This run uses the ASAP7 PDK with modified .lib files. The gates' delay, capacitance and power values were changed, so the results differ from those of the original ASAP7. The other PDK files (.lef, .gds, wire RC) are unchanged.

==> src/rtl/pipe_skid_reg.sv <==
// Two-entry skid-buffer pipeline register: main drives the output and skid absorbs one
// extra beat, so in_ready can be a flop with no combinational path from out_ready.
module pipe_skid_reg #(
    parameter int unsigned       DATA_W = 66,
    parameter logic [DATA_W-1:0] BUBBLE = '0
) (
    input  logic              clk,
    input  logic              clr_n,
    input  logic              flush,
    input  logic              in_valid,
    output logic              in_ready,
    input  logic [DATA_W-1:0] in_data,
    output logic              out_valid,
    input  logic              out_ready,
    output logic [DATA_W-1:0] out_data,
    output logic [1:0]        count
);

    typedef enum logic [1:0] {
        EMPTY = 2'd0,
        ONE   = 2'd1,
        FULL  = 2'd2
    } state_e;

    state_e            state_q, state_d;
    logic [DATA_W-1:0] main_q, main_d;
    logic [DATA_W-1:0] skid_q, skid_d;
    logic              in_ready_q, in_ready_d;
    logic              main_valid, skid_valid;
    logic              accept, consume;

    assign main_valid = (state_q != EMPTY);
    assign skid_valid = (state_q == FULL);
    assign accept     = in_valid & in_ready_q;
    assign consume    = main_valid & out_ready;

    always_comb begin
        state_d = state_q;
        main_d  = main_q;
        skid_d  = skid_q;
        case (state_q)
            EMPTY: begin
                if (accept) begin
                    state_d = ONE;
                    main_d  = in_data;
                end
            end
            ONE: begin
                if (accept && consume) begin
                    main_d = in_data;
                end else if (accept) begin
                    state_d = FULL;
                    skid_d  = in_data;
                end else if (consume) begin
                    state_d = EMPTY;
                end
            end
            FULL: begin
                if (consume) begin
                    state_d = ONE;
                    main_d  = skid_q;
                    skid_d  = '0;
                end
            end
            default: state_d = EMPTY;
        endcase
        // A redirect kills everything held, including a same-edge accept.
        if (flush) begin
            state_d = EMPTY;
        end
        in_ready_d = (state_d != FULL);
    end

    always_ff @(posedge clk or negedge clr_n) begin
        if (!clr_n) begin
            state_q    <= EMPTY;
            main_q     <= '0;
            skid_q     <= '0;
            in_ready_q <= 1'b1;
        end else begin
            state_q    <= state_d;
            main_q     <= main_d;
            skid_q     <= skid_d;
            in_ready_q <= in_ready_d;
        end
    end

    assign in_ready  = in_ready_q;
    assign out_valid = main_valid;
    assign out_data  = main_valid ? main_q : BUBBLE;
    assign count     = {1'b0, main_valid} + {1'b0, skid_valid};

endmodule

==> config.mk <==
export PLATFORM = asap7
export DESIGN_NAME = pipe_skid_reg
export DESIGN_NICKNAME = d
export VERILOG_FILES = /design/src/rtl/pipe_skid_reg.sv
export SDC_FILE = /design/constraint.sdc
export NUM_CORES = 1
export LEC_CHECK = 0
export ABC_CLOCK_PERIOD_IN_PS = 240
export BC_NLDM_LIB_FILES = /design/modified/asap7sc7p5t_AO_RVT_FF_nldm_211120.lib /design/modified/asap7sc7p5t_INVBUF_RVT_FF_nldm_220122.lib /design/modified/asap7sc7p5t_OA_RVT_FF_nldm_211120.lib /design/modified/asap7sc7p5t_SIMPLE_RVT_FF_nldm_211120.lib /design/modified/asap7sc7p5t_SEQ_RVT_FF_nldm_220123.lib
export BUFFER_PORTS_ARGS = -buffer_cell BUFx2_ASAP7_75t_R
export CAP_MARGIN = 25
export CORE_ASPECT_RATIO = 0.75
export CORE_UTILIZATION = 59
export CORNER = BC
export CTS_BUF_LIST = BUFx4_ASAP7_75t_R BUFx8_ASAP7_75t_R
export CTS_CLUSTER_DIAMETER = 10
export DETAILED_ROUTE_END_ITERATION = 8
export GPL_TIMING_DRIVEN = 1
export PLACE_DENSITY = 0.84
export SLEW_MARGIN = 20
export SYNTH_ARGS = -nofsm -noshare
export SYNTH_HDL_FRONTEND = slang
export SYNTH_SLANG_ARGS = --single-unit
==> constraint.sdc <==
# times in ps, capacitances in fF
create_clock -name clk -period 240 [get_ports clk]
set_input_delay 24 -clock clk [delete_from_list [all_inputs] [get_ports clk]]
set_output_delay 24 -clock clk [all_outputs]
set_load 1 [all_outputs]
==> asap7_excerpts/config.mk <==
# Excerpt of asap7/config.mk
# A value set with ?= is a default, which the design's own settings replace.
export DONT_USE_CELLS          = *x1p*_ASAP7* *xp*_ASAP7*
export DONT_USE_CELLS          += SDF* ICG*
export MIN_ROUTING_LAYER       ?= M2
export MIN_CLK_ROUTING_LAYER   ?= M4
export MAX_ROUTING_LAYER       ?= M7
==> asap7_excerpts/tech.lef <==
# Excerpt of asap7/lef/asap7_tech_1x_201209.lef
LAYER M1
  TYPE ROUTING ;
  DIRECTION VERTICAL ;
  PITCH 0.036 ;
  WIDTH 0.018 ;
END M1
LAYER M2
  TYPE ROUTING ;
  DIRECTION HORIZONTAL ;
  WIDTH 0.018 ;
  PITCH 0.045 0.036 ;
END M2
LAYER M3
  TYPE ROUTING ;
  DIRECTION VERTICAL ;
  PITCH 0.036 ;
  WIDTH 0.018 ;
END M3
LAYER M4
  TYPE ROUTING ;
  DIRECTION HORIZONTAL ;
  PITCH 0.048 ;
  WIDTH 0.024 ;
END M4
LAYER M5
  TYPE ROUTING ;
  DIRECTION VERTICAL ;
  PITCH 0.048 ;
  WIDTH 0.024 ;
END M5
LAYER M6
  TYPE ROUTING ;
  DIRECTION HORIZONTAL ;
  PITCH 0.064 ;
  WIDTH 0.032 ;
END M6
LAYER M7
  TYPE ROUTING ;
  DIRECTION VERTICAL ;
  PITCH 0.064 ;
  WIDTH 0.032 ;
  TYPE ROUTING ;
  DIRECTION VERTICAL ;
END M7
# Excerpt of asap7/lef/asap7sc7p5t_28_R_1x_220121a.lef
SITE asap7sc7p5t
  CLASS CORE ;
  SIZE 0.054 BY 0.270 ;
END asap7sc7p5t
==> asap7_excerpts/setRC.tcl <==
# Excerpt of asap7/setRC.tcl
# kohm/um and fF/um, for estimates until the routed wires are extracted.
set_layer_rc -layer M2 -resistance 4.62311E-02 -capacitance 1.84542E-01
set_layer_rc -layer M3 -resistance 3.63251E-02 -capacitance 1.53955E-01
set_layer_rc -layer M4 -resistance 2.03083E-02 -capacitance 1.89434E-01
set_layer_rc -layer M5 -resistance 1.93005E-02 -capacitance 1.71593E-01
set_layer_rc -layer M6 -resistance 1.18619E-02 -capacitance 1.76146E-01
set_layer_rc -layer M7 -resistance 1.25311E-02 -capacitance 1.47030E-01
set_wire_rc -signal -resistance 3.23151E-02 -capacitance 1.73323E-01
set_wire_rc -clock -resistance 5.13971E-02 -capacitance 1.44549E-01
==> asap7_excerpts/modified/cells.lib <==
/* Modified .lib (not the original ASAP7 values) */
/* Excerpt of the modified library that the flow read. Cells: for some kinds of gate, the type with
   the most total area after synthesis (run 1). Some cells of the worst setup path after synthesis
   (run 1) are included. Delay tables are given for some arcs of that path, cut to the rows and
   columns near its slews and loads. Of an arc's conditions, only those that set its delay on the
   path are kept. The other tables are samples, cut to their first index points. All files have the
   units and conditions of the first. Other cells, attributes and tables are omitted. */
/* /design/modified/asap7sc7p5t_AO_RVT_FF_nldm_211120.lib (modified) */
library (asap7sc7p5t_AO_RVT_FF_nldm_211120) {
  delay_model : table_lookup;
  capacitive_load_unit (1,ff);
  leakage_power_unit : "1pW";
  time_unit : "1ps";
  voltage_unit : "1V";
  nom_voltage : 0.77;
  lu_table_template (delay_template_7x7_x1) {
    variable_1 : input_net_transition;
    variable_2 : total_output_net_capacitance;
  }
  cell (AO21x2_ASAP7_75t_R) {
    area : 0.10206;
    pin (Y) {
      direction : output;
      function : "(A1 * A2) + (B)";
      timing () {
        related_pin : "B";
        timing_sense : positive_unate;
        timing_type : combinational;
        when : "(!A1 * A2)";
        cell_rise (delay_template_7x7_x1) {
          index_1 ("10, 20, 40");
          index_2 ("1.44, 2.88");
          values ( \
            "17.147, 20.0415", \
            "20.4498, 23.3796", \
            "24.954, 27.9442" \
          );
        }
      }
    }
    pin (A1) {
      direction : input;
      capacitance : 0.638224;
    }
    pin (A2) {
      direction : input;
      capacitance : 0.654625;
    }
    pin (B) {
      direction : input;
      capacitance : 0.654885;
    }
  }
  cell (AOI21x1_ASAP7_75t_R) {
    area : 0.11664;
    leakage_power () {
      value : 121.189;
    }
    pin (Y) {
      direction : output;
      function : "(!A1 * !B) + (!A2 * !B)";
    }
    pin (A1) {
      direction : input;
      capacitance : 1.27698;
    }
    pin (A2) {
      direction : input;
      capacitance : 1.12246;
    }
    pin (B) {
      direction : input;
      capacitance : 1.27887;
    }
  }
}
/* /design/modified/asap7sc7p5t_INVBUF_RVT_FF_nldm_220122.lib (modified) */
library (asap7sc7p5t_INVBUF_RVT_FF_nldm_211120) {
  lu_table_template (delay_template_7x7_x1) {
    variable_1 : input_net_transition;
    variable_2 : total_output_net_capacitance;
  }
  cell (BUFx2_ASAP7_75t_R) {
    area : 0.0729;
    leakage_power () {
      value : 156.561;
    }
    pin (Y) {
      direction : output;
      function : "A";
    }
    pin (A) {
      direction : input;
      capacitance : 0.478945;
    }
  }
  cell (BUFx3_ASAP7_75t_R) {
    area : 0.08748;
    pin (Y) {
      direction : output;
      function : "A";
      timing () {
        related_pin : "A";
        timing_sense : positive_unate;
        timing_type : combinational;
        cell_rise (delay_template_7x7_x1) {
          index_1 ("10, 20, 40");
          index_2 ("2.88, 5.76");
          values ( \
            "19.5064, 23.317", \
            "23.0934, 26.9206", \
            "27.8896, 31.7599" \
          );
        }
      }
    }
    pin (A) {
      direction : input;
      capacitance : 0.575616;
    }
  }
  cell (BUFx6f_ASAP7_75t_R) {
    area : 0.1458;
    pin (Y) {
      direction : output;
      function : "A";
      timing () {
        related_pin : "A";
        timing_sense : positive_unate;
        timing_type : combinational;
        cell_rise (delay_template_7x7_x1) {
          index_1 ("20, 40");
          index_2 ("2.88, 5.76, 11.52");
          values ( \
            "20.1833, 22.4401, 26.3006", \
            "24.768, 27.088, 31.0452" \
          );
        }
      }
    }
    pin (A) {
      direction : input;
      capacitance : 1.10652;
    }
  }
  cell (INVx1_ASAP7_75t_R) {
    area : 0.04374;
    leakage_power () {
      value : 49.5766;
    }
    pin (Y) {
      direction : output;
      function : "!A";
      timing () {
        related_pin : "A";
        timing_sense : negative_unate;
        timing_type : combinational;
        cell_rise (delay_template_7x7_x1) {
          index_1 ("5, 10");
          index_2 ("0.72, 1.44");
          values ( \
            "4.32437, 5.96865", \
            "5.55498, 7.36882" \
          );
        }
      }
    }
    pin (A) {
      direction : input;
      capacitance : 0.567484;
    }
  }
}
/* /design/modified/asap7sc7p5t_OA_RVT_FF_nldm_211120.lib (modified) */
library (asap7sc7p5t_OA_RVT_FF_nldm_211120) {
  lu_table_template (delay_template_7x7_x1) {
    variable_1 : input_net_transition;
    variable_2 : total_output_net_capacitance;
  }
  power_lut_template (power_template_7x7_x1) {
    variable_1 : input_transition_time;
    variable_2 : total_output_net_capacitance;
  }
  cell (OAI21x1_ASAP7_75t_R) {
    area : 0.11664;
    leakage_power () {
      value : 197.801;
    }
    pin (Y) {
      direction : output;
      function : "(!A1 * !A2) + (!B)";
      timing () {
        related_pin : "A1";
        timing_sense : negative_unate;
        timing_type : combinational;
        cell_rise (delay_template_7x7_x1) {
          index_1 ("5, 10");
          index_2 ("0.72, 1.44, 2.88");
          values ( \
            "6.70921, 8.39524, 11.6574", \
            "8.03398, 9.69355, 12.9657" \
          );
        }
      }
      internal_power () {
        related_pin : "B";
        when : "(!A1 * A2)";
        rise_power (power_template_7x7_x1) {
          index_1 ("5, 10, 20");
          index_2 ("0.72, 1.44");
          values ( \
            "0.533514, 0.54383", \
            "0.521155, 0.527379", \
            "0.521302, 0.526026" \
          );
        }
      }
    }
    pin (A1) {
      direction : input;
      capacitance : 1.0905;
    }
    pin (A2) {
      direction : input;
      capacitance : 0.94945;
    }
    pin (B) {
      direction : input;
      capacitance : 1.21342;
    }
  }
}
/* /design/modified/asap7sc7p5t_SIMPLE_RVT_FF_nldm_211120.lib (modified) */
library (asap7sc7p5t_SIMPLE_RVT_FF_nldm_250407) {
  lu_table_template (delay_template_7x7) {
    variable_1 : input_net_transition;
    variable_2 : total_output_net_capacitance;
  }
  power_lut_template (power_template_7x7) {
    variable_1 : input_transition_time;
    variable_2 : total_output_net_capacitance;
  }
  cell (AND3x1_ASAP7_75t_R) {
    area : 0.08748;
    cell_leakage_power : 96.0786;
    leakage_power () {
      value : 96.0786;
    }
    pin (Y) {
      direction : output;
      function : "(A * B * C)";
      timing () {
        related_pin : "C";
        timing_sense : positive_unate;
        timing_type : combinational;
        cell_rise (delay_template_7x7) {
          index_1 ("5, 10, 20");
          index_2 ("0.72, 1.44");
          values ( \
            "20.904, 24.0821", \
            "21.7209, 24.8932", \
            "23.1832, 26.3662" \
          );
        }
      }
    }
    pin (A) {
      direction : input;
      capacitance : 0.54879;
    }
    pin (B) {
      direction : input;
      capacitance : 0.514455;
    }
    pin (C) {
      direction : input;
      capacitance : 0.54215;
    }
  }
  cell (AND4x2_ASAP7_75t_R) {
    area : 0.11664;
    pin (Y) {
      direction : output;
      function : "(A * B * C * D)";
      timing () {
        related_pin : "B";
        timing_sense : positive_unate;
        timing_type : combinational;
        cell_rise (delay_template_7x7) {
          index_1 ("10, 20");
          index_2 ("2.88, 5.76");
          values ( \
            "35.7467, 42.2419", \
            "38.1941, 44.6836" \
          );
        }
      }
    }
    pin (A) {
      direction : input;
      capacitance : 0.551752;
    }
    pin (B) {
      direction : input;
      capacitance : 0.515459;
    }
    pin (C) {
      direction : input;
      capacitance : 0.513548;
    }
    pin (D) {
      direction : input;
      capacitance : 0.528442;
    }
  }
  cell (NAND2x1_ASAP7_75t_R) {
    area : 0.08748;
    cell_leakage_power : 140.934;
    leakage_power () {
      value : 140.934;
    }
    pin (Y) {
      direction : output;
      function : "(!A) + (!B)";
      timing () {
        related_pin : "A";
        timing_sense : negative_unate;
        timing_type : combinational;
        cell_rise (delay_template_7x7) {
          index_1 ("5, 10, 20");
          index_2 ("0.72, 1.44, 2.88");
          values ( \
            "8.37534, 10.5378, 14.7412", \
            "10.1455, 12.3209, 16.5529", \
            "13.2778, 15.8662, 20.2651" \
          );
        }
      }
    }
    pin (A) {
      direction : input;
      capacitance : 1.0574;
    }
    pin (B) {
      direction : input;
      capacitance : 1.05894;
    }
  }
  cell (NOR2x1_ASAP7_75t_R) {
    area : 0.08748;
    cell_leakage_power : 72.9379;
    leakage_power () {
      value : 72.9379;
    }
    pin (Y) {
      direction : output;
      function : "(!A * !B)";
      timing () {
        related_pin : "A";
        timing_sense : negative_unate;
        timing_type : combinational;
        cell_rise (delay_template_7x7) {
          index_1 ("5, 10, 20");
          index_2 ("0.72, 1.44");
          values ( \
            "8.30596, 10.6185", \
            "9.79789, 12.1842", \
            "11.72, 14.5651" \
          );
        }
      }
    }
    pin (A) {
      direction : input;
      capacitance : 0.827974;
    }
    pin (B) {
      direction : input;
      capacitance : 0.839184;
    }
  }
  cell (OR3x1_ASAP7_75t_R) {
    area : 0.08748;
    cell_leakage_power : 120.131;
    leakage_power () {
      value : 120.131;
    }
    pin (Y) {
      direction : output;
      function : "(A) + (B) + (C)";
      timing () {
        related_pin : "A";
        timing_sense : positive_unate;
        timing_type : combinational;
        cell_rise (delay_template_7x7) {
          index_1 ("5, 10, 20");
          index_2 ("0.72, 1.44");
          values ( \
            "10.4848, 12.6694", \
            "11.9618, 14.1492", \
            "13.9793, 16.1981" \
          );
        }
      }
      internal_power () {
        related_pin : "C";
        rise_power (power_template_7x7) {
          index_1 ("5, 10");
          index_2 ("0.72, 1.44, 2.88");
          values ( \
            "0.206222, 0.212971, 0.21851", \
            "0.201088, 0.206455, 0.212811" \
          );
        }
      }
    }
    pin (A) {
      direction : input;
      capacitance : 0.607936;
    }
    pin (B) {
      direction : input;
      capacitance : 0.570264;
    }
    pin (C) {
      direction : input;
      capacitance : 0.601029;
    }
  }
  cell (TIEHIx1_ASAP7_75t_R) {
    area : 0.04374;
    cell_leakage_power : 1.53078;
    leakage_power () {
      value : 1.53078;
    }
    pin (H) {
      direction : output;
      function : "1";
    }
  }
}
/* /design/modified/asap7sc7p5t_SEQ_RVT_FF_nldm_220123.lib (modified) */
library (asap7sc7p5t_SEQ_RVT_FF_nldm_220123) {
  lu_table_template (delay_template_7x7) {
    variable_1 : input_net_transition;
    variable_2 : total_output_net_capacitance;
  }
  power_lut_template (passive_power_template_7x1) {
    variable_1 : input_transition_time;
  }
  cell (DFFASRHQNx1_ASAP7_75t_R) {
    area : 0.37908;
    leakage_power () {
      value : 200.205;
    }
    pin (QN) {
      direction : output;
      function : "IQN";
      timing () {
        related_pin : "CLK";
        timing_sense : non_unate;
        timing_type : rising_edge;
        cell_rise (delay_template_7x7) {
          index_1 ("5, 10");
          index_2 ("1.44, 2.88, 5.76");
          values ( \
            "46.5472, 53.2512, 64.3809", \
            "48.3011, 55.0084, 66.1358" \
          );
        }
      }
    }
    pin (CLK) {
      direction : input;
      capacitance : 0.477994;
      internal_power () {
        when : "(!D * !RESETN * !SETN * !QN)";
        rise_power (passive_power_template_7x1) {
          index_1 ("5, 10");
          values ( \
            "0.311085, 0.306584" \
          );
        }
      }
    }
    pin (D) {
      direction : input;
      capacitance : 0.592258;
    }
    pin (RESETN) {
      direction : input;
      capacitance : 0.762764;
    }
    pin (SETN) {
      direction : input;
      capacitance : 1.10624;
    }
    ff (IQN,IQNN) {
      clear : "!SETN";
      clocked_on : "CLK";
      next_state : "!D";
      preset : "!RESETN";
    }
  }
}
The following results are with the modified .lib, not the original.
After elaboration in Yosys (flattened, before gate mapping)
Index checks and enable logic that the tools add are counted.
W data, S select, Z words.
{"block": "word_totals", "register_bits": 135, "out_inout_bits": 70, "elab_cells": 37}
{"block": "op_classes", "n_eq_ne": 8, "bitwise_logic": 2, "n_reduce_logical": 7, "add_sub_neg": 1, "n_mux": 15}
{"operator": "$mux W66", "n": 6}
{"operator": "$pmux W66 S3", "n": 1}
{"operator": "$pmux W66 S2", "n": 1}
{"operator": "$mux W2", "n": 6}
{"operator": "$ne A2 B2 Y1 const B", "n": 5}
{"operator": "$reduce_and A4 Y1", "n": 2}
{"operator": "$pmux W2 S3", "n": 1}
{"operator": "$reduce_bool A2 Y1", "n": 2}
{"operator": "$reduce_bool A3 Y1", "n": 1}
{"operator": "$add A1 B1 Y2", "n": 1}
{"operator": "$and A1 B1 Y1", "n": 2}
{"operator": "$eq A2 B1 Y1 const B", "n": 1}
{"operator": "$eq A2 B2 Y1 const B", "n": 1}
{"operator": "$logic_not A2 Y1", "n": 1}
{"operator": "$ne A2 B1 Y1 const B", "n": 1}
{"operator": "$logic_and A1 B1 Y1", "n": 1}

Depth between registers and ports, before layout
Gate-level depths: netlist (run 1).
{"block": "logic_depth", "word_depth": 8, "depth_mapped": 6, "depth_no_buf": 4}

Worst setup path after synthesis (run 1)
No wires, ideal clock.
{"block": "synth_timing", "path_type": "register to register", "startpoint": "register state_q[1]", "endpoint": "register skid_q[33]", "setup_time_ps": 17.0, "t_arrival_ps": 194.5, "synth_period_minus_slack_ps": 211.5, "path_stages_with_launch": 7, "setup_slack_ps": 28.5, "path_cell_list": "DFFASRHQNx1 BUFx6f AND4x2 BUFx6f BUFx3 AND3x1 AO21x2"}
{"block": "synth_between", "elab_chain_len": 5, "elab_cells_between_ends": 11}
{"element": "start, declared", "line_no": "25", "source": "state_e state_q, state_d;"}
{"element": "start signal, assigned", "line_no": "81", "source": "state_q <= state_d;"}
{"element": "$reduce_bool A2 Y1", "line_no": "32", "source": "assign main_valid = (state_q != EMPTY);"}
{"element": "$and A1 B1 Y1", "line_no": "35", "source": "assign consume = main_valid & out_ready;"}
{"element": "$logic_and A1 B1 Y1", "line_no": "49", "source": "if (accept && consume) begin"}
{"element": "$ne A2 B2 Y1 (no line)"}
{"element": "$reduce_and A4 Y1 (no line)"}
{"element": "end signal, assigned", "line_no": "83", "source": "skid_q <= skid_d;"}
{"element": "end, declared", "line_no": "27", "source": "logic [DATA_W-1:0] skid_q, skid_d;"}
Several ways; a longest one is shown, not always the timed one.
A chain may end at the register's enable or synchronous reset.

Worst setup path in the final report (run 1)
{"block": "layout_timing", "startpoint": "register state_q[0]", "endpoint": "output out_data[26]"}
{"block": "layout_between", "elab_chain_len": 2}
{"element": "$reduce_bool A2 Y1", "line_no": "32"}
{"element": "$mux W66", "line_no": "90", "source": "assign out_data = main_valid ? main_q : BUBBLE;"}
{"element": "end, declared", "line_no": "15", "source": "output logic [DATA_W-1:0] out_data,"}
No other way between the ends.

Use of the excerpt's cells after synthesis (run 1)
{"cell_type": "DFFASRHQNx1", "n": 135, "area_um2": 51.176}
{"cell_type": "OAI21x1", "n": 114, "area_um2": 13.297}
{"cell_type": "OR3x1", "n": 91, "area_um2": 7.961}
{"cell_type": "AND3x1", "n": 86, "area_um2": 7.523}
{"cell_type": "NOR2x1", "n": 68, "area_um2": 5.949}
{"cell_type": "AOI21x1", "n": 42, "area_um2": 4.899}
{"cell_type": "BUFx2", "n": 55, "area_um2": 4.010}
{"cell_type": "INVx1", "n": 49, "area_um2": 2.143}
{"cell_type": "AO21x2", "n": 20, "area_um2": 2.041}
{"cell_type": "BUFx6f", "n": 8, "area_um2": 1.166}
{"cell_type": "BUFx3", "n": 8, "area_um2": 0.700}
{"cell_type": "AND4x2", "n": 1, "area_um2": 0.117}
{"cell_type": "NAND2x1", "n": 1, "area_um2": 0.087}
{"cell_type": "TIEHIx1", "n": 1, "area_um2": 0.044}
{"cell_type": "other types (9)", "n": 57, "area_um2": 5.570}
{"cell_type": "all cells", "n": 736, "area_um2": 106.682}

Slew, load and delay along the worst setup path after synthesis (run 1)
No wires, ideal clock.
{"block": "synth_launch", "path_type": "register to register", "launch_clock_arrival_ps": 0.0}
{"cell_type": "DFFASRHQNx1", "arc": "CLK to QN", "edges": "rise to rise", "input_slew_ps": 0.0, "output_load_fF": 1.67, "cell_delay_ps": 45.9, "out_arrival_ps": 45.9}
{"cell_type": "BUFx6f", "arc": "A to Y", "edges": "rise to rise", "input_slew_ps": 22.9, "output_load_fF": 7.92, "cell_delay_ps": 24.6, "out_arrival_ps": 70.4}
{"cell_type": "AND4x2", "arc": "B to Y", "edges": "rise to rise", "input_slew_ps": 15.4, "output_load_fF": 3.76, "cell_delay_ps": 39.0, "out_arrival_ps": 109.5}
{"cell_type": "BUFx6f", "arc": "A to Y", "edges": "rise to rise", "input_slew_ps": 23.4, "output_load_fF": 5.36, "cell_delay_ps": 22.9, "out_arrival_ps": 132.4}
{"cell_type": "BUFx3", "arc": "A to Y", "edges": "rise to rise", "input_slew_ps": 12.1, "output_load_fF": 5.42, "cell_delay_ps": 23.6, "out_arrival_ps": 156.1}
{"cell_type": "AND3x1", "arc": "C to Y", "edges": "rise to rise", "input_slew_ps": 18.6, "output_load_fF": 0.65, "cell_delay_ps": 22.7, "out_arrival_ps": 178.7}
{"cell_type": "AO21x2", "arc": "B to Y", "edges": "rise to rise", "input_slew_ps": 11.0, "output_load_fF": 0.59, "cell_delay_ps": 15.8, "out_arrival_ps": 194.5}
{"block": "synth_capture", "t_arrival_ps": 194.5, "required_ps": 223.0, "setup_slack_ps": 28.5}

The following results are with the modified .lib, not the original.
==> results of run 1 <==
[through the flow]
stage	total power, uW	setup WS, ps	area (um2)	TNS, ps
after floorplan	1417	28.47	112.5	0
after global placement	1543	24.26	123.7	0
after detailed placement	1553	20.38	123.7	0
after CTS	2277	-18.63	148.2	-1109
after global routing	2385	-28.85	151.2	-1818
final	2320	-19.46	151.2	-1115
[where the power goes]
| part | switching, uW | internal, uW |
|---|---|---|
| registers | 103 | 880 |
| logic | 366 | 348 |
| clock network | 316 | 306 |
| total | 785 | 1530 |
[layout make-up]
cell class,count,share of cell area
sequential,135,0.3384
tie,135,0.03905
multi-input combinational,480,0.3294
inverter,49,0.01475
timing repair buffer,412,0.2353
tap,84,0.01620
clock buffer,20,0.02121
clock inverter,12,0.005689
[path summary, 6_finish.rpt]
check	from	to	slack (ps)	cells after the start
worst max-delay path	state_q[0]$_DFF_PN0_	out_data[26]	-19	5
worst min-delay path	clr_n	main_q[4]$_DFFE_PN0P_	2	4
worst max register to register	state_q[1]$_DFF_PN0_	main_q[31]$_DFFE_PN0P_	-2	8
worst min register to register	skid_q[65]$_DFFE_PN0P_	main_q[65]$_DFFE_PN0P_	49	2
max in group asynchronous	clr_n	in_ready$_DFF_PN1_	150	4
min in group clk	in_data[65]	main_q[65]$_DFFE_PN0P_	3	6
[tightest hold or removal path, stage by stage]
cell    delay (ps)
BUFx2           13
BUFx2           16
BUFx3           21
BUFx6f          28
[placed cells by master (no fill, tap or decap), drive strengths merged]
cell type	Yosys	routed
AND3	86	86
AND4	2	2
BUF	72	432
OR3	91	91
TIEHI	1	135
OR4	1	1
OAI21	114	114
OR2	1	1
DFFASRHQN	135	135
NOR3	1	1
AND2	2	3
AO21	42	42
NOR2	69	69
AOI21	42	42
NAND2	1	1
OA21	27	27
INV	49	61
[kinds of logic (layout without fill, tap and decap cells)]
family,after synthesis,count (layout)
compound gates,225,225
flops,135,135
simple gates,254,255
buf+inv,121,493
other cells,1,135
[state kept, by name (all words and copies together), names as in the netlist]
name	count
main_q	66
skid_q	66
state_q	2
in_ready	1
[metal layers]
| metal | wire length [um] | part of all wire | global-route usage | vias to the layer above |
|---|---|---|---|---|
| M1 | - | - | - | 3360 |
| M2 | 823 | 0.28 | 0.3239 | 4968 |
| M3 | 1494 | 0.51 | 0.3086 | 1073 |
| M4 | 498 | 0.17 | 0.05069 | 122 |
| M5 | 104 | 0.036 | 0.03882 | 0 |
| M6 | 0 | 0 | 0 | 0 |
| M7 | 0 | 0 | 0 | - |
[what timing repair did]
item,CTS,global route
hold buffers,202,10
endpoints found under the hold margin,162,10
gates resized for setup,119,28
endpoints found under the setup margin,69,128
cloned,7,3
pin swaps,0,4
setup buffers,5,10
==> impl_metrics.json, run 1 <==
{
  "outcome": "complete, but fails checks",
  "violations": "negative setup slack",
  "worst_slack_ps": -19.46,
  "coreArea_um2": 175.7,
  "cp_max_fo": 6,
  "numPlacedInstances": 1058,
  "crit_arrival_ps": 235,
  "worstSetupStartpointType": "register",
  "yosysWarnings": 1,
  "overflow": 0,
  "async_reset_ff_frac": 1.000,
  "drt_first_iter_violations": 287,
  "synthCells": 736,
  "synth_seq_cells": 135,
  "crit_chain": "BUFx6f > AND2x4 > BUFx12f > NOR2x2 > BUFx3",
  "drv_slew": 0,
  "ant_nets": 0,
  "syn_to_final_growth_pct": 41.74,
  "min_path_type": "in2async",
  "synth_area_leaders": "DFFASRHQNx1 (48%), OAI21x1 (12%), OR3x1 (7.5%)",
  "dp_hpwl_um": 1575,
  "finalSetupViolCount": 70,
  "cts-buffers-inserted": 17,
  "hold_viol": 0,
  "ff_latch_area_um2": 51.18,
  "viasPerCell": 7.176,
  "max_cap_viol_count": 0,
  "rsz0062_at_grt": "yes",
  "row_count": 42,
  "synth.distinct_cells": 23,
  "grt_pass1_vias": 8893,
  "synth_common_cells": "DFFASRHQNx1 (135), OAI21x1 (114), OR3x1 (91)",
  "synth_area_um2": 106.7,
  "die_w_um": 17.53,
  "cts_num_sinks": 135,
  "htree_levels": 4,
  "multi_input_area_um2": 49.81,
  "required_ps": 216,
  "port_buffers": 140,
  "max_stage_delay_ps": 51,
  "hold_slack_ps": 2.205,
  "synth_top_area_cell": "DFFASRHQNx1",
  "num_vias": 9523,
  "critical_path.endpoint_type": "output port",
  "synth_seq_area_share": 0.4797,
  "crit_family": "buffers and inverters",
  "stdcell_count": 1327,
  "clock_path_buffers": 2,
  "synth-xor-area-share": 0,
  "final_util": 0.8604,
  "max_slew_margin": 0.6189,
  "drt_pass1_iterations": 6,
  "avgSynthCellArea_um2": 0.1449,
  "initial_core_util": 0.6070,
  "nets": 1301,
  "finClkSkew_ps": 3.793,
  "power_density_nw_per_um2": 15340,
  "worstMarginPinSlew_ps": 122.0,
  "place.gp.congestion": 0.5710,
  "track_usage": 0.1476,
  "synth_comb_area_leader": "compound AO/OA/AOI/OAI gates",
  "drive_gt1_frac": 0.4352,
  "synth_fa_ha_area_frac": 0,
  "io_pins": 141,
  "synth-simple-area-share": 0.2101,
  "synth_compound_area_frac": 0.2336,
  "critPathKind": "reg2out",
  "yosysTopAreaCellShare": 0.4797,
  "path_buf_inv": 3,
  "cts_tree": "done",
  "grt_pass1_wl_um": 4466,
  "synth.most_common_cell": "DFFASRHQNx1",
  "fin_crit_sh": 1.081,
  "drt-total-wl_um": 2921,
  "ir_drop_mv": 9.874,
  "num-fill-cells": 691,
  "synth_flop_cell": "DFFASRHQNx1",
  "max_freq_mhz": 3854,
  "p_leak_uw": 0.1295,
  "clock-root-buffer": "BUFx4",
  "antenna_cells": 0,
  "drc": 0,
  "grt_max_degree": 71,
  "min_period_ps": 259.5,
  "clk_pin_slew_worst_paths_ps": 16,
  "post_drt_wl_per_cell_um": 2.201,
  "insertion_delay_ps": 74,
  "die_area_um2": 239.2,
  "slowest_stage": "DFFASRHQNx1",
  "die-height_um": 13.65
}
No activity file was read; power rests on OpenSTA's default activity.
==> inputs of run 2 (changes only) <==
--- a/config.mk
+++ b/config.mk
@@ -5,18 +5,18 @@
 export SDC_FILE = /design/constraint.sdc
 export NUM_CORES = 1
 export LEC_CHECK = 0
-export ABC_CLOCK_PERIOD_IN_PS = 240
+export ABC_CLOCK_PERIOD_IN_PS = 310
 export BC_NLDM_LIB_FILES = /design/modified/asap7sc7p5t_AO_RVT_FF_nldm_211120.lib /design/modified/asap7sc7p5t_INVBUF_RVT_FF_nldm_220122.lib /design/modified/asap7sc7p5t_OA_RVT_FF_nldm_211120.lib /design/modified/asap7sc7p5t_SIMPLE_RVT_FF_nldm_211120.lib /design/modified/asap7sc7p5t_SEQ_RVT_FF_nldm_220123.lib
 export BUFFER_PORTS_ARGS = -buffer_cell BUFx2_ASAP7_75t_R
 export CAP_MARGIN = 25
 export CORE_ASPECT_RATIO = 0.75
-export CORE_UTILIZATION = 59
+export CORE_UTILIZATION = 60
 export CORNER = BC
 export CTS_BUF_LIST = BUFx4_ASAP7_75t_R BUFx8_ASAP7_75t_R
 export CTS_CLUSTER_DIAMETER = 10
 export DETAILED_ROUTE_END_ITERATION = 8
 export GPL_TIMING_DRIVEN = 1
-export PLACE_DENSITY = 0.84
+export PLACE_DENSITY = 0.85
 export SLEW_MARGIN = 20
 export SYNTH_ARGS = -nofsm -noshare
 export SYNTH_HDL_FRONTEND = slang
==> constraint.sdc (replaced) <==
# times in ps, capacitances in fF
create_clock -name clk -period 310 [get_ports clk]
set_input_delay 31 -clock clk [delete_from_list [all_inputs] [get_ports clk]]
set_output_delay 31 -clock clk [all_outputs]
set_load 1 [all_outputs]
The following results are with the modified .lib, not the original.
==> run 2 against run 1 <==
  * The flow now finishes without violations
  * Non-clock buffer count shrank 70
  * Clock power down 23%
  * Critical path depth did not move
  * Via count decreased by 6.5%
  * Global-route usage down 1.2 points
  * Clock skew increased by 0.10 ps
  * Routed wire length fell by 11%
  * Worst setup slack gained 22 ps
  * Cell count fell by 5.3%
  * Largest cell class unchanged
==> impl_metrics.json, run 2 (synthesized netlist as in run 1, its figures left out) <==
{
  "outcome": "finished clean",
  "m4_length_um": 470,
  "final_common_cell": "BUFx2",
  "clock-root-buffer": "BUFx4",
  "reg.largest.list": "main_q: 66 flops, skid_q: 66 flops, state_q: 2 flops",
  "io_pins": 141,
  "p_leak_uw": 0.1067,
  "max_cap_viol_count": 0,
  "crit_arrival_ps": 276,
  "r2r_setup_slack_ps": 31,
  "die_area_um2": 235.7,
  "grt_pass1_wl_um": 4152,
  "wl_m2_um": 817,
  "antenna_cells": 0,
  "max_freq_mhz": 3253,
  "hold_slack_ps": 2.594,
  "r2r_cells": 6,
  "grt_pass1_vias": 8278,
  "min_to": "skid_q[32]$_DFFE_PN0P_",
  "ir_drop_mv": 7.144,
  "syn_to_final_growth_pct": 30.96,
  "worstSetupStartpointType": "register",
  "dp_hpwl_um": 1526,
  "regToRegStartpoint": "state_q[0]$_DFF_PN0_",
  "die-height_um": 13.55,
  "num_vias": 8901,
  "clock_path_buffers": 2,
  "track_usage": 0.1358,
  "port_buffers": 140,
  "drive_gt1_frac": 0.3674,
  "ant_nets": 0,
  "drv_slew": 0,
  "min-delay-start": "in_data[32]",
  "total_power_uw": 1717,
  "max_stage_delay_ps": 64,
  "worstMarginPinSlew_ps": 171.6,
  "grt_max_degree": 67,
  "min_path_type": "in2reg",
  "place.gp.congestion": 0.5677,
  "cp_max_fo": 33,
  "viasPerCell": 7.081,
  "m3WireLength_um": 1235,
  "max_slew_margin": 0.4638,
  "drt-total-wl_um": 2595,
  "critPathKind": "reg2out",
  "fin_crit_sh": 0.9918,
  "overflow": 0,
  "critical_path.endpoint_type": "output port",
  "layout_common_cells": "BUFx2 (311), DFFASRHQNx1 (135), TIEHIx1 (135)",
  "hold_viol": 0,
  "required_ps": 279,
  "die_w_um": 17.40,
  "crit-reg2reg-capture": "skid_q[35]$_DFFE_PN0P_",
  "drt_pass1_iterations": 4,
  "coreArea_um2": 173.9,
  "nets": 1231,
  "min_path_cells": 4,
  "path_buf_inv": 4,
  "clk_pin_slew_worst_paths_ps": 16,
  "insertion_delay_ps": 74,
  "post_drt_wl_per_cell_um": 2.064,
  "slowest_stage": "DFFASRHQNx1",
  "crit_family": "buffers and inverters",
  "cpMostUsedCell": "INVx1",
  "finalSetupViolCount": 0,
  "finClkSkew_ps": 3.897,
  "drc": 0,
  "htree_levels": 4,
  "stdcell_count": 1257,
  "power_density_nw_per_um2": 12290,
  "numPlacedInstances": 1048,
  "cts_num_sinks": 135,
  "drt_first_iter_violations": 202,
  "crit_chain": "INVx1 > NAND2x2 > BUFx6f > INVx1 > BUFx2",
  "cts-buffers-inserted": 17,
  "route.top_layer_used": "M6",
  "cts_tree": "done",
  "initial_core_util": 0.6134,
  "min_period_ps": 307.5,
  "row_count": 42
}
run 2: worst reg2reg max path: stages, from the launching register on:
cell and delay (ps):
DFFASRHQNx1 56, BUFx6f 24, BUFx3 26, AND3x2 38, NOR2x2 42, BUFx6f 47, AO21x2 39
run 2: area by class of cell:
class,instances,area [um2]
sequential,135,51.18
fill,801,34.20
tie,135,5.905
inverter,49,2.158
timing repair buffer,342,26.32
multi-input combinational,480,47.62
clock buffer,20,3.208
clock inverter,12,0.8748
tap,84,2.449
run 2: worst max path at each step:
stage / start / endpoint / slack, ps / cells after the start
2_1_floorplan: state_q[0]$_DFF_PN0_ / out_data[26] / 94 / 5
4_1_cts: state_q[0]$_DFF_PN0_ / out_data[41] / -0.4 / 5
5_1_grt: state_q[1]$_DFF_PN0_ / count[1] / -0.7 / 5
3_3_place_gp: state_q[0]$_DFF_PN0_ / skid_q[34]$_DFFE_PN0P_ / 60 / 5
6_report: state_q[1]$_DFF_PN0_ / count[1] / 3 / 5
3_5_place_dp: state_q[0]$_DFF_PN0_ / skid_q[34]$_DFFE_PN0P_ / 57 / 5
run 2: metal layers:
layer,vias up,GRT usage
M3,928,0.2602
M4,82,0.04851
M6,0,0
M2,4669,0.3328
M7,-,0
M5,2,0.02778
M1,3220,-
run 2: power breakdown:
| part | internal [uW] | total [uW] | switching, uW |
|---|---|---|---|
| registers | 682 | 750 | 68.3 |
| clock network | 237 | 477 | 240 |
| logic | 227 | 490 | 263 |
| total | 1150 | 1720 | 571 |
run 2: what timing repair did:
item	CTS	global route
hold buffers	162	9
pin swaps	1	0
gates resized for setup	4	0
endpoints found under the hold margin	172	9
setup buffers	0	4
gates cloned	1	1
setup endpoints to repair	59	58
run 2: through the flow:
step	util	area, um2	setup TNS, ps	worst slack, ps
after CTS	0.7971	138.6	-0.4231	-0.4231
after global routing	0.8033	139.7	-0.6984	-0.6984
after global placement	0.7041	122.5	0	60.06
after floorplan	-	112.5	0	94.38
after detailed placement	0.7041	122.5	0	56.61
final	0.8033	139.7	0	2.549
==> inputs of run 3 (changes only) <==
--- a/config.mk
+++ b/config.mk
@@ -5,7 +5,6 @@
 export SDC_FILE = /design/constraint.sdc
 export NUM_CORES = 1
 export LEC_CHECK = 0
-export ABC_CLOCK_PERIOD_IN_PS = 310
 export BC_NLDM_LIB_FILES = /design/modified/asap7sc7p5t_AO_RVT_FF_nldm_211120.lib /design/modified/asap7sc7p5t_INVBUF_RVT_FF_nldm_220122.lib /design/modified/asap7sc7p5t_OA_RVT_FF_nldm_211120.lib /design/modified/asap7sc7p5t_SIMPLE_RVT_FF_nldm_211120.lib /design/modified/asap7sc7p5t_SEQ_RVT_FF_nldm_220123.lib
 export BUFFER_PORTS_ARGS = -buffer_cell BUFx2_ASAP7_75t_R
 export CAP_MARGIN = 25
@@ -17,6 +16,7 @@
 export DETAILED_ROUTE_END_ITERATION = 8
 export GPL_TIMING_DRIVEN = 1
 export PLACE_DENSITY = 0.85
+export RECOVER_POWER = 50
 export SLEW_MARGIN = 20
 export SYNTH_ARGS = -nofsm -noshare
 export SYNTH_HDL_FRONTEND = slang
The following results are with the modified .lib, not the original.
==> run 3 against run 2 <==
  * First-iteration DRC count up 5.0%
  * Critical path depth unchanged
  * Cell area down 0.21%
  * Clock skew up 0.13 ps
  * Global-route usage unchanged
  * Die area unchanged
  * Clock power about the same
  * Flip-flop and latch count unchanged
  * Routed wire length up 0.50%
  * Largest power group unchanged
==> impl_metrics.json, run 3 (synthesized netlist as in run 1, its figures left out) <==
{
  "required_ps": 367,
  "die_area_um2": 235.7,
  "p_leak_uw": 0.1058,
  "viasPerCell": 7.156,
  "cp_max_fo": 66,
  "max_stage_delay_ps": 103,
  "cts-buffers-inserted": 17,
  "stdcell_count": 1257,
  "drv_slew": 0,
  "cts_num_sinks": 135,
  "worst_slack_ps": 4.443,
  "grt_max_degree": 67,
  "critical_path.endpoint_type": "register",
  "layout_common_cells": "BUFx2 (319), DFFASRHQNx1 (135), TIEHIx1 (135)",
  "coreArea_um2": 173.9,
  "port_buffers": 140,
  "syn_to_final_growth_pct": 30.68,
  "critPathKind": "reg2reg",
  "clk_pin_slew_worst_paths_ps": 16,
  "drc": 0,
  "ant_nets": 0,
  "rsz0062_at_grt": "no",
  "drt_first_iter_violations": 212,
  "die-height_um": 13.55,
  "crit_family": "buffers and inverters",
  "final_cell_area_um2": 139.4,
  "initial_core_util": 0.6134,
  "dp_slack_ps": 56.61,
  "crit_chain": "NOR2x1 > AND4x2 > BUFx2 > AND3x1 > AO21x1",
  "worstSetupStartpointType": "register",
  "place.gp.congestion": 0.5677,
  "final_util": 0.8016,
  "ir_drop_mv": 7.159,
  "insertion_delay_ps": 74,
  "grt_pass1_wl_um": 4152,
  "hold_viol": 0,
  "place_area_um2": 122.5,
  "drt_pass1_iterations": 4,
  "cts_tree": "done",
  "drive_gt1_frac": 0.3674,
  "max_cap_viol_count": 0,
  "power_density_nw_per_um2": 12330,
  "post_drt_wl_per_cell_um": 2.075,
  "numPlacedInstances": 1048,
  "path_buf_inv": 1,
  "antenna_cells": 0,
  "die_w_um": 17.40,
  "overflow": 0,
  "final_common_cell": "BUFx2",
  "min_path_type": "in2reg",
  "slowest_stage": "BUFx2",
  "io_pins": 141,
  "min-delay-start": "in_data[32]",
  "finClkSkew_ps": 4.028,
  "regToRegStartpoint": "state_q[0]$_DFF_PN0_",
  "dp_hpwl_um": 1526,
  "clock_path_buffers": 2,
  "track_usage": 0.1358,
  "hold_slack_ps": 2.586,
  "reg.largest.list": "main_q: 66 flops, skid_q: 66 flops, state_q: 2 flops",
  "worstMarginPinSlew_ps": 234.2,
  "clock-root-buffer": "BUFx4",
  "drt-total-wl_um": 2608,
  "crit_arrival_ps": 362,
  "num_vias": 8995,
  "fin_crit_sh": 0.9857,
  "finalSetupViolCount": 0,
  "max_slew_margin": 0.2682,
  "nets": 1231,
  "max_freq_mhz": 3273,
  "row_count": 42,
  "htree_levels": 4,
  "outcome": "finished clean",
  "grt_pass1_vias": 8278,
  "startpoint": "state_q[0]$_DFF_PN0_",
  "min_period_ps": 305.6
}
## run 3: report_power, final
group          internal, uW  leakage, uW  switching [uW]  total (uW)
Sequential              682       0.0162            68.3         750
Clock                   237      0.00582             242         479
Combinational           226       0.0838             263         489
Total                  1150        0.106             573        1720
## run 3: layer usage
layer | global-route usage | vias up | wire, um
M7 | 0 | - | 0
M6 | 0 | 0 | 3
M5 | 0.02778 | 2 | 71
M4 | 0.04851 | 90 | 463
M3 | 0.2602 | 922 | 1240
M2 | 0.3328 | 4761 | 830
M1 | - | 3220 | -
## run 3: tightest hold or removal path, cell delays in order
cell	delay (ps)
BUFx2	14
BUFx2	17
AND3x1	13
AO21x1	17
## run 3: timing repair
item | CTS | global route
pin swaps | 1 | 0
hold buffers | 162 | 9
endpoints found under the hold margin | 172 | 9
setup buffers | 0 | 4
cloned | 1 | 1
endpoints found under the setup margin | 59 | 58
gates resized for setup | 4 | 0
## run 3: area by class of cell
| cell class | count | area [um2] |
|---|---|---|
| Tie cell | 135 | 5.905 |
| Clock buffer | 20 | 3.208 |
| Multi-Input combinational cell | 480 | 47.62 |
| Sequential cell | 135 | 51.18 |
| Inverter | 49 | 2.158 |
| Fill cell | 806 | 34.50 |
| Tap cell | 84 | 2.449 |
| Clock inverter | 12 | 0.8748 |
| Timing Repair Buffer | 342 | 26.03 |
## run 3: stage by stage
step	total power (uW)	setup TNS [ps]
after floorplan	1097	0
after global placement	1190	0
after detailed placement	1197	0
after CTS	1705	-0.4231
after global routing	1770	0
final	1718	0
## run 3: worst paths after layout
| kind | end | slack [ps] | cells after the start |
|---|---|---|---|
| min | skid_q[32]$_DFFE_PN0P_ | 3 | 4 |
| max | skid_q[24]$_DFFE_PN0P_ | 4 | 5 |
| max in group asynchronous | skid_q[6]$_DFFE_PN0P_ | 207 | 5 |
| min reg2reg | skid_q[0]$_DFFE_PN0P_ | 49 | 2 |
| max reg2reg | skid_q[24]$_DFFE_PN0P_ | 4 | 5 |
| min in group asynchronous | in_ready$_DFF_PN1_ | 7 | 4 |
